$ cat config.mk
export PLATFORM = ihp-sg13g2
export DESIGN_NAME = operand_mult_unit
export DESIGN_NICKNAME = d
export VERILOG_FILES = /design/src/rtl/operand_mult_unit.sv
export SDC_FILE = /design/constraint.sdc
export NUM_CORES = 1
export LEC_CHECK = 0
export BUFFER_PORTS_ARGS = -buffer_cell sg13g2_buf_1
export CORE_MARGIN = 20
export CORE_UTILIZATION = 25
export DETAILED_ROUTE_END_ITERATION = 10
export SYNTH_ARGS = -nofsm -noshare
export SYNTH_HDL_FRONTEND = slang
export SYNTH_SLANG_ARGS = --single-unit
$ cat constraint.sdc
create_clock -name clk -period 2 [get_ports clk]
set_input_delay 0.3 -clock clk [delete_from_list [all_inputs] [get_ports clk]]
set_output_delay 0.3 -clock clk [all_outputs]
set_load 0.02 [all_outputs]
$ cat src/rtl/operand_mult_unit.sv
// Sequential unsigned multiplier: operands are loaded one at a time, then go runs
// a DW-cycle shift-add loop (LSB first) and publishes the 2*DW-bit product with a done pulse.
module operand_mult_unit #(
    parameter int DW = 8
) (
    input  logic            clk,
    input  logic            rst,
    input  logic            load,
    input  logic            sel,
    input  logic [DW-1:0]   data_in,
    input  logic            go,
    output logic            loaded_x,
    output logic            loaded_y,
    output logic            busy,
    output logic            done,
    output logic [2*DW-1:0] result
);

    localparam int CW = $clog2(DW + 1);

    typedef enum logic {
        IDLE = 1'b0,
        RUN  = 1'b1
    } state_t;

    state_t          state;
    state_t          state_nxt;
    logic            go_ok;
    logic            last;
    logic [DW-1:0]   x_reg;
    logic [DW-1:0]   y_reg;
    logic [2*DW-1:0] mcand;
    logic [DW-1:0]   mplier;
    logic [2*DW-1:0] acc;
    logic [2*DW-1:0] acc_add;
    logic [CW-1:0]   cnt;

    always_ff @(posedge clk or negedge rst) begin
        if (!rst) begin
            state <= IDLE;
        end else begin
            state <= state_nxt;
        end
    end

    always_comb begin
        state_nxt = state;
        go_ok     = 1'b0;
        last      = 1'b0;
        case (state)
            IDLE: begin
                if (go && loaded_x && loaded_y) begin
                    state_nxt = RUN;
                    go_ok     = 1'b1;
                end
            end
            RUN: begin
                if (cnt == CW'(DW - 1)) begin
                    state_nxt = IDLE;
                    last      = 1'b1;
                end
            end
            default: state_nxt = IDLE;
        endcase
    end

    // The running sum never exceeds the final product, so 2*DW bits cannot overflow.
    assign acc_add = acc + (mplier[0] ? mcand : '0);

    always_ff @(posedge clk or negedge rst) begin
        if (!rst) begin
            x_reg    <= '0;
            y_reg    <= '0;
            loaded_x <= 1'b0;
            loaded_y <= 1'b0;
            mcand    <= '0;
            mplier   <= '0;
            acc      <= '0;
            cnt      <= '0;
            result   <= '0;
            done     <= 1'b0;
        end else begin
            done <= 1'b0;
            if (go_ok) begin
                mcand  <= {{DW{1'b0}}, x_reg};
                mplier <= y_reg;
                acc    <= '0;
                cnt    <= '0;
            end else if (state == IDLE && load) begin
                if (sel) begin
                    y_reg    <= data_in;
                    loaded_y <= 1'b1;
                end else begin
                    x_reg    <= data_in;
                    loaded_x <= 1'b1;
                end
            end
            if (state == RUN) begin
                acc    <= acc_add;
                mcand  <= mcand << 1;
                mplier <= mplier >> 1;
                cnt    <= cnt + CW'(1);
                if (last) begin
                    result   <= acc_add;
                    done     <= 1'b1;
                    loaded_x <= 1'b0;
                    loaded_y <= 1'b0;
                end
            end
        end
    end

    assign busy = (state == RUN);

endmodule
==> summary.md, run 1 <==
| Metric | Value |
|---|---|
| Status | finished, violations left |
| Violated checks | max-fanout violations |
| Total Power | 0.00673 W |
| Routed wire per std cell | 25.9 um |
| Via/cell ratio | 6.49 |
| Area Growth Syn to Fin | 8.25% |
| 1st-iter DRT viols | 179 |
| Syn_nets | 589 |
| Seq/Total Area, Yosys | 0.441 |
| Max-fanout violation count | 1 |
| Period minus WS final | 1.84 ns |
| CP Class | reg -> reg |
| Crit share post-route | 0.920 |
| Initial Utilization | 0.255 |
| Drt first pass iters | 4 |
| Ant diodes | 0 |
| IO Port Bufs | 32 |
| Clk_skew | 0.00664 ns |
| Slew @ Worst Pin | 0.452 ns |
| PD cells | 700 nW/um2 |
| Die area | 52,200 um2 |
| Largest net degree at the start of global routing | 17 |
| Final TNS setup | 0 ns |
| Synth unique cells | 34 |
| Mapped Avg Cell Area | 15.4 um2 |
| First-pass GRT wire length | 25,400 um |
| CP Launch Type | register |
| Peak supply drop | 43.6 mV |
| Most used cell, CP | a22oi_1 |
| Proportion of layout cells with a drive suffix above 1 | 0.0499 |
| Crit-path max FO | 7 |
| Chip width | 229 um |
| HPWL after DPL | 12,400 um |
| Post-route ant nets | 0 |
| Pre-CTS setup slack | 0.165 ns |
| Post-layout nets | 636 |
| Post-Syn Instances | 576 |
| Max Cap Violations | 0 |
| I/O pins | 33 |
| Min-delay worst type | in -> reg |
| Root Buffer | buf_8 |
| Setup Viol. Count Final | 0 |
| Fmax | 543 MHz |
| CP Cell Sequence | buf_1 > nand2_1 > nor3_1 > a22oi_1 > o21ai_1 > a21oi_2 > a21o_1 > a22oi_1 > nand4_1 > mux2_1 |
| Clock network latency to the later pin of the worst-skew pair | 0.30 ns |
| Gr ovfl total | 0 |
| Initial antenna violation count | 0 |
| H-tree Lvls | 4 |
| Crit path capture type | register |
| CP peak stage delay | 0.26 ns |
| CTS Buf Count | 17 |
| CTS sink cnt | 80 |
| Final core occ | 0.276 |
| Largest regs | acc (16), mcand (16), result (16) |
| Vias in the first global route | 3,927 |
| GP Congestion | 0.484 |
| Most common cell after layout, fill and taps aside | nand2_1 |
| Leak | 1620 nW |
| Critical path buffers and inverters | 1 |
| Commonest cells after routing, fill and taps aside | nand2_1 (85), buf_1 (83), dfrbpq_1 (80) |
| Synth Cell Area | 8890 um2 |
| Worst Path Required | 2.18 ns |
| #FFs+latches synth | 80 |
| GRT Overall Usage | 0.0425 |
| Max clock buf depth | 2 |
| Row Count | 49 |
| Final Worst Setup Slack | 0.159 ns |
| Relative slew slack | 0.820 |
| Final Hold Vio Count | 0 |
| Max-slew violations | 0 |
| Highest-delay cell along the critical path | o21ai_1 |
| Clock transition at path regs | 0.03 ns |
| Warnings, synthesis | 1 |
| Critical Path AT | 2.02 ns |
| Final WL | 16,100 um |
| RSZ-0062 raised after global routing | no |
| Yosys top cell by area | dfrbpq_1 |
| Top delay family on crit path | compound AO/OA/AOI/OAI gates |
| CTS tree | done |
| Die height | 229 um |
| N_taps | 0 |
| DRC viols | 0 |
| Area share of the largest cell type after synthesis | 0.441 |
| Core area | 34,900 um2 |
| DR vias | 4,028 |
| Synth area leaders | dfrbpq_1 (44%), o21ai_1 (7.3%), nand2_1 (6.9%) |
synth_stat cells, drive strengths merged:
library cell,number
a21o,25
a21oi,37
a221oi,9
a22oi,7
and2,19
and3,7
and4,1
buf,59
dfrbpq,80
inv,19
mux2,21
nand2,87
nand2b,3
nand3,15
nand3b,6
nand4,3
nor2,34
nor2b,2
nor3,22
nor4,12
o21ai,72
or2,4
or3,2
or4,3
xnor2,16
xor2,11
cell families after synthesis:
group,count (synthesis),share of synthesized area
muxes,21,0.0429
xor gates and xnor gates,27,0.0441
DFF,80,0.441
and+or+nand+nor,220,0.213
AOI/OAI and AO/OA,150,0.172
buffers and inverters,78,0.0868
power breakdown:
group          internal, W  switching [W]
clock network      0.00120       0.000524
registers          0.00304       0.000359
logic             0.000642       0.000966
worst paths after layout:
path                             from  depth (start not counted)    endpoint  slack, ns
setup / recovery            mplier[0]                         10  result[14]       0.16
max in group asynchronous         rst                          3    x_reg[2]       1.12
min in group asynchronous         rst                          1      acc[0]       0.36
setup reg to reg            mplier[0]                         10  result[14]       0.16
hold / removal             data_in[3]                          2    y_reg[3]       0.20
hold reg to reg            result[11]                          2  result[11]       0.28
worst reg2reg max path, delay by kind of cell (launching register included):
| kind | cells | stage delay (ns) |
|---|---|---|
| mux | 1 | 0.15 |
| simple gates | 3 | 0.43 |
| compound gates | 5 | 0.76 |
| flops | 1 | 0.25 |
| buf+inv | 1 | 0.13 |
per-layer routing:
| layer | routed length, um | vias up | share of wire | GRT usage |
|---|---|---|---|---|
| Metal1 | - | 2122 | - | - |
| Metal3 | 7770 | 95 | 0.48 | 0.0741 |
| Metal2 | 7770 | 1811 | 0.48 | 0.0980 |
| Metal4 | 532 | 0 | 0.033 | 0 |
| Metal5 | 0 | - | 0 | 0 |
metrics by stage:
| step | cell area (um2) | hold slack [ns] | std cells |
|---|---|---|---|
| 3_3_place_gp | 8850 | 0.270 | 603 |
| 2_1_floorplan | 8890 | 0.262 | 576 |
| 6_report | 9620 | 0.202 | 621 |
| 4_1_cts | 9600 | 0.184 | 620 |
| 5_1_grt | 9620 | 0.177 | 621 |
| 3_5_place_dp | 8850 | 0.275 | 603 |
cell type report:
type | count | area, um2
Multi-Input combinational cell | 418 | 4210
Fill cell | 2359 | 25200
Timing Repair Buffer | 87 | 639
Clock buffer | 17 | 749
Inverter | 19 | 105
Sequential cell | 80 | 3920
repair_timing:
action	4_1_cts	5_1_grt
hold buffers	0	0
gates resized for setup	0	2
setup buffers	0	1
setup endpoints to repair	0	1
Power figures use the tool's default switching activity.
==> run 2: changes to the inputs <==
Settings changed: CORE_MARGIN 20 to default.
Clock period 2 ns to 1.8 ns, I/O delays scaled along.
==> run 2 against run 1 <==
  * The run still ends with max-fanout violations unresolved
  * Critical path type unchanged
  * First-iteration DRC count shrank 11%
  * Combinational power up 15%
  * Clock skew shrank 0.0012 ns
  * Largest power group unchanged
  * Maximum frequency increased by 9.5%
  * Highest routed layer unchanged
==> summary.md, run 2 (synthesized netlist as in run 1, its figures left out) <==
| Metric | Value |
|---|---|
| DR vias | 4,095 (+1.7%) |
| Routed wire per std cell | 25.5 um (-1.4%) |
| 1st-iter DRT viols | 160 (-11%) |
| Dpl cells | 620 (+2.8%) |
| N_taps | 0 (unchanged) |
| Critical Path AT | 1.86 ns (-0.16 ns) |
| Core area | 34,900 um2 (unchanged) |
| Worst Path Required | 1.98 ns (-0.20 ns) |
| Max Cap Violations | 0 (unchanged) |
| Violated checks | max-fanout violations |
| First-pass GRT wire length | 25,700 um (+1.2%) |
| Max clock buf depth | 2 (unchanged) |
| Drt first pass iters | 4 (unchanged) |
| Placed instance area | 8980 um2 (+1.4%) |
| PD cells | 769 nW/um2 (+10%) |
| Crit-path max FO | 6 (-1) |
| Crit share post-route | 0.934 (+0.0136) |
| Via/cell ratio | 6.36 (-2.0%) |
| Most common cell after layout, fill and taps aside | buf_1 |
| Crit path capture type | register |
| IO Port Bufs | 32 (unchanged) |
| Top delay family on crit path | compound AO/OA/AOI/OAI gates |
| Min-delay worst type | in -> reg |
| CP peak stage delay | 0.25 ns (about the same) |
| Clock network latency to the later pin of the worst-skew pair | 0.30 ns (about the same) |
| Row Count | 49 (unchanged) |
| CP Class | reg -> reg |
| CTS sink cnt | 80 (unchanged) |
| CP Launch Type | register |
| DRC viols | 0 (unchanged) |
| Clk_skew | 0.00545 ns (-0.00119 ns) |
| Area Growth Syn to Fin | 10.4% |
| Highest-delay cell along the critical path | dfrbpq_1 |
| Relative slew slack | 0.818 (-0.00227) |
| Chip width | 224 um (-2.2%) |
| CTS Buf Count | 17 (unchanged) |
| Largest net degree at the start of global routing | 17 (unchanged) |
| Ant diodes | 0 (unchanged) |
| Die height | 224 um (-2.2%) |
| Post-route ant nets | 0 (unchanged) |
| I/O pins | 33 (unchanged) |
| Critical path buffers and inverters | 1 (unchanged) |
| Initial antenna violation count | 0 (unchanged) |
| Max-fanout violation count | 1 (unchanged) |
| HPWL after DPL | 12,500 um (+1.5%) |
| Max-slew violations | 0 (unchanged) |
| Design Area, Final | 9810 um2 (+2.0%) |
| Gr ovfl total | 0 (unchanged) |
| Fill cells | 2,354 (-0.21%) |
| CTS tree | done |
| Largest regs | acc (16), mcand (16), result (16) |
| Vias in the first global route | 4,068 (+3.6%) |
| Most used cell, CP | a21o_1 |
| Total Power | 0.00755 W (+12%) |
| Root Buffer | buf_8 |
| GRT Overall Usage | 0.0436 (+0.00116) |
| CTS Hold Bufs | 0 (unchanged) |
| Final WL | 16,400 um (+2.3%) |
| Proportion of layout cells with a drive suffix above 1 | 0.0575 (+0.00753) |
| Initial Utilization | 0.255 (unchanged) |
| CP Cell Sequence | nor2_2 > o21ai_1 > a21oi_2 > buf_1 > or2_2 > a21o_1 > a21o_1 > xnor2_1 > a21o_1 > a21o_1 |
| Final Hold Vio Count | 0 (unchanged) |
| GP Congestion | 0.473 (-2.2%) |
| Leak | 1610 nW (-0.64%) |
| Slew @ Worst Pin | 0.458 ns (+0.00570 ns) |
| Fin cells | 644 (+3.7%) |
| H-tree Lvls | 4 (unchanged) |
| Post-layout nets | 659 (+3.6%) |
| Commonest cells after routing, fill and taps aside | buf_1 (105), nand2_1 (85), dfrbpq_1 (77) |
| Die area | 50,000 um2 (-4.3%) |
| Fmax | 595 MHz (+9.5%) |
| Period minus WS final | 1.68 ns (-0.160 ns) |
| Status | finished, violations left |
| Setup Viol. Count Final | 0 (unchanged) |
| Clock transition at path regs | 0.03 ns (about the same) |
| Peak supply drop | 10.8 mV (-75%) |
-- run 2: final timing paths --
path                       startpoint    endpoint  slack, ns  cells after the start
min                        data_in[2]    x_reg[2]       0.18                      2
min reg2reg                result[11]  result[11]       0.28                      2
min in group asynchronous         rst      acc[4]       0.32                      1
max                            acc[1]     acc[13]       0.12                     10
max reg2reg                    acc[1]     acc[13]       0.12                     10
max in group asynchronous         rst   mplier[1]       1.02                      3
-- run 2: what timing repair did --
action,CTS,global route
gates resized for setup,0,7
setup endpoints to repair,0,9
setup buffers,0,7
-- run 2: where the power goes --
| group | internal [W] | switching, W | total (W) |
|---|---|---|---|
| sequential | 0.00338 | 0.000397 | 0.00378 |
| combinational | 0.000740 | 0.00111 | 0.00185 |
| clock | 0.00133 | 0.000590 | 0.00192 |
| total | 0.00545 | 0.00209 | 0.00755 |
-- run 2: through the flow --
| stage | hold WS [ns] | worst slack [ns] | TNS (ns) | utilization |
|---|---|---|---|---|
| 2_1_floorplan | 0.262 | 0.275 | 0 | - |
| 3_3_place_gp | 0.271 | 0.124 | 0 | 0.258 |
| 3_5_place_dp | 0.274 | 0.0989 | 0 | 0.258 |
| 4_1_cts | 0.157 | 0.0835 | 0 | 0.279 |
| 5_1_grt | 0.156 | -0.00860 | -0.00860 | 0.282 |
| 6_report | 0.176 | 0.119 | 0 | 0.282 |
-- run 2: area by class of cell --
type / count / area, um2 / share of cell area
clock buffers: 17 / 749 / 0.0764
inverters: 19 / 105 / 0.0107
multi-input cells: 418 / 4230 / 0.431
flip-flops and latches: 80 / 3920 / 0.400
repair buffers: 110 / 807 / 0.0823
-- run 2: metal layers --
| metal | GRT usage | wire (um) | vias up |
|---|---|---|---|
| Metal1 | - | - | 2166 |
| Metal2 | 0.0958 | 7770 | 1849 |
| Metal3 | 0.0794 | 8260 | 80 |
| Metal4 | 0.000609 | 409 | 0 |
| Metal5 | 0 | 0 | - |
==> run 3: changes to the inputs <==
Settings changed: REMOVE_ABC_BUFFERS from default to 1.
==> run 3 against run 2 <==
  * Maximum frequency down 1.3%
  * The run still ends with max-fanout violations unresolved
  * Sequential power hardly changed
  * Cell count increased by 0.31%
  * Count of clock-buffer cells in the layout unchanged
  * Utilization rose by 0.099 points
  * Register-to-register slack got worse by 0.02 ns
  * Final area up 0.35%
  * Highest routed layer is now Metal5
  * Setup slack worse by 0.023 ns
==> summary.md, run 3 (synthesized netlist as in run 1, its figures left out) <==
| Metric | Value |
|---|---|
| WHS | 0.177 ns (+0.000955 ns) |
| CP peak stage delay | 0.23 ns (-0.02 ns) |
| GP Congestion | 0.479 (+1.2%) |
| HPWL after DPL | 13,000 um (+3.8%) |
| Routed wire per std cell | 26.4 um (+3.4%) |
| Max-fanout violation count | 1 (unchanged) |
| RR Startpoint | acc[4] |
| Cell internal pwr | 0.00546 W (+0.16%) |
| Proportion of layout cells with a drive suffix above 1 | 0.0604 (+0.00292) |
| IO Port Bufs | 32 (unchanged) |
| Core area | 34,900 um2 (unchanged) |
| PD cells | 768 nW/um2 (-0.13%) |
| Gr ovfl total | 0 (unchanged) |
| Critical path buffers and inverters | 3 (+2) |
| Busiest grt layer | Metal2 |
| Highest-delay cell along the critical path | dfrbpq_1 |
| Relative slew slack | 0.790 (-0.0279) |
| CP Class | reg -> reg |
| Top delay family on crit path | compound AO/OA/AOI/OAI gates |
| Crit path capture type | register |
| Vias in the first global route | 4,279 (+5.2%) |
| 1st-iter DRT viols | 190 (+19%) |
| Hold Crit Start | data_in[3] |
| Chip width | 224 um (unchanged) |
| CP Cell Sequence | nand2_1 > a221oi_1 > a22oi_1 > o21ai_1 > buf_2 > a221oi_1 > buf_2 > buf_1 > nor2_2 > a221oi_1 > or4_1 |
| Die area | 50,000 um2 (unchanged) |
| Net Sw Power | 0.00210 W (+0.37%) |
| Die height | 224 um (unchanged) |
| Row Count | 49 (unchanged) |
| Total Power | 0.00757 W (+0.22%) |
| Slew @ Worst Pin | 0.528 ns (+0.0700 ns) |
| Grt Metal2 use | 0.110 (+0.0143) |
| DRC viols | 0 (unchanged) |
| Clock network latency to the later pin of the worst-skew pair | 0.29 ns (about the same) |
| GRT Overall Usage | 0.0463 (+0.00271) |
| H-tree Lvls | 4 (unchanged) |
| Fmax | 587 MHz (-1.3%) |
| Post-route ant nets | 0 (unchanged) |
| Final WL | 17,000 um (+3.7%) |
| Commonest cells after routing, fill and taps aside | buf_1 (102), nand2_1 (84), dfrbpq_1 (79) |
| Net Sw Frac | 0.278 (+0.000411) |
| Initial antenna violation count | 0 (unchanged) |
| Most common cell after layout, fill and taps aside | buf_1 |
| Post-layout nets | 661 (+0.30%) |
| Area Growth Syn to Fin | 10.8% |
| Cells on Worst Hold Path | 2 (unchanged) |
| Min-delay worst type | in -> reg |
| N_taps | 0 (unchanged) |
| Largest net degree at the start of global routing | 17 (unchanged) |
| First-pass GRT wire length | 27,200 um (+6.0%) |
| Ant diodes | 0 (unchanged) |
| Fill cells | 2,375 (+0.89%) |
| Part of the power in the clock network | 0.253 (about the same) |
| Final TNS setup | 0 ns (unchanged) |
| Largest regs | acc (16), mcand (16), result (16) |
| DR vias | 4,195 (+2.4%) |
| Drt first pass iters | 4 (unchanged) |
| Max Cap Violations | 0 (unchanged) |
| Critical Path AT | 1.88 ns (+0.02 ns) |
| Peak supply drop | 12.7 mV (+17%) |
| Final Hold Vio Count | 0 (unchanged) |
| R2R cell count | 11 (+1) |
| CTS Buf Count | 17 (unchanged) |
| Max clock buf depth | 2 (unchanged) |
| Fin cells | 646 (+0.31%) |
| Leak | 1600 nW (-0.42%) |
| Comb power frac | 0.249 (+0.004) |
| R2r setup slk | 0.1 ns (-0.02 ns) |
| Crit-path max FO | 6 (unchanged) |
| Period minus WS final | 1.70 ns (+0.0226 ns) |
| Sequential share of power | 0.498 (-0.003) |
| Hold Crit Endpoint | y_reg[3] |
| R2r endpoint | result[15] |
| Via/cell ratio | 6.49 (+2.1%) |
| Design Area, Final | 9850 um2 (+0.35%) |
| CTS Hold Bufs | 0 (unchanged) |
| Clk_skew | 0.00404 ns (-0.00141 ns) |
| CTS tree | done |
| Setup Viol. Count Final | 0 (unchanged) |
| Placed instance area | 9020 um2 (+0.53%) |
| Metal3 Usage GRT | 0.0784 (-0.00101) |
| CP Launch Type | register |
| Dpl cells | 624 (+0.65%) |
| Root Buffer | buf_8 |
| Clock transition at path regs | 0.03 ns (about the same) |
| Violated checks | max-fanout violations |
| I/O pins | 33 (unchanged) |
| Initial Utilization | 0.255 (unchanged) |
| Max-slew violations | 0 (unchanged) |
| Grt Metal4 use | 0 (-0.000609) |
| Status | finished, violations left |
| Most used cell, CP | a221oi_1 |
| Crit share post-route | 0.946 (+0.0125) |
| CTS sink cnt | 80 (unchanged) |
| RSZ-0062 raised after global routing | yes |
| Worst Path Required | 1.97 ns (about the same) |
run 3: cell types whose count changed in the layout (fill, tap and decap cells not counted), sizes merged:
cell	previous run	this run
buf	127	129
run 3: worst max-delay path by stage:
stage / startpoint / endpoint / slack [ns] / cells after the start
after floorplan: busy / x_reg[0] / -1.06 / 4
after global placement: mcand[7] / acc[13] / 0.11 / 9
after detailed placement: acc[5] / acc[15] / 0.06 / 9
after CTS: acc[5] / acc[9] / 0.06 / 11
after global routing: acc[2] / acc[9] / -0.03 / 11
final: acc[4] / result[15] / 0.1 / 11
run 3: layout make-up:
class                           count  area, um2  share of cell area
Timing Repair Buffer              112        860              0.0873
Sequential cell                    80       3920               0.398
Clock buffer                       17        749              0.0761
Inverter                           19        105              0.0107
Multi-Input combinational cell    418       4210               0.428
run 3: power by group through the flow:
stage                     Clock [W]  Combinational, W  Sequential (W)
after floorplan                   0           0.00100         0.00391
after global placement            0           0.00187         0.00378
after detailed placement          0           0.00189         0.00379
after CTS                   0.00194           0.00190         0.00377
after global routing        0.00202           0.00213         0.00386
final                       0.00191           0.00189         0.00377
run 3: routing by layer:
layer	share of wire	wire, um
Metal5	0.000059	1
Metal4	0.024	411
Metal3	0.47	8010
Metal2	0.51	8630
run 3: what timing repair did:
action,in CTS,in global routing
endpoints found under the hold margin,0,0
gates resized for setup,0,6
endpoints found under the setup margin,0,8
setup buffers,0,5
run 3: metrics by stage:
stage	worst slack [ns]	utilization
after floorplan	-1.06	-
after global placement	0.107	0.259
after detailed placement	0.0609	0.259
after CTS	0.0629	0.280
after global routing	-0.0282	0.283
final	0.0965	0.283
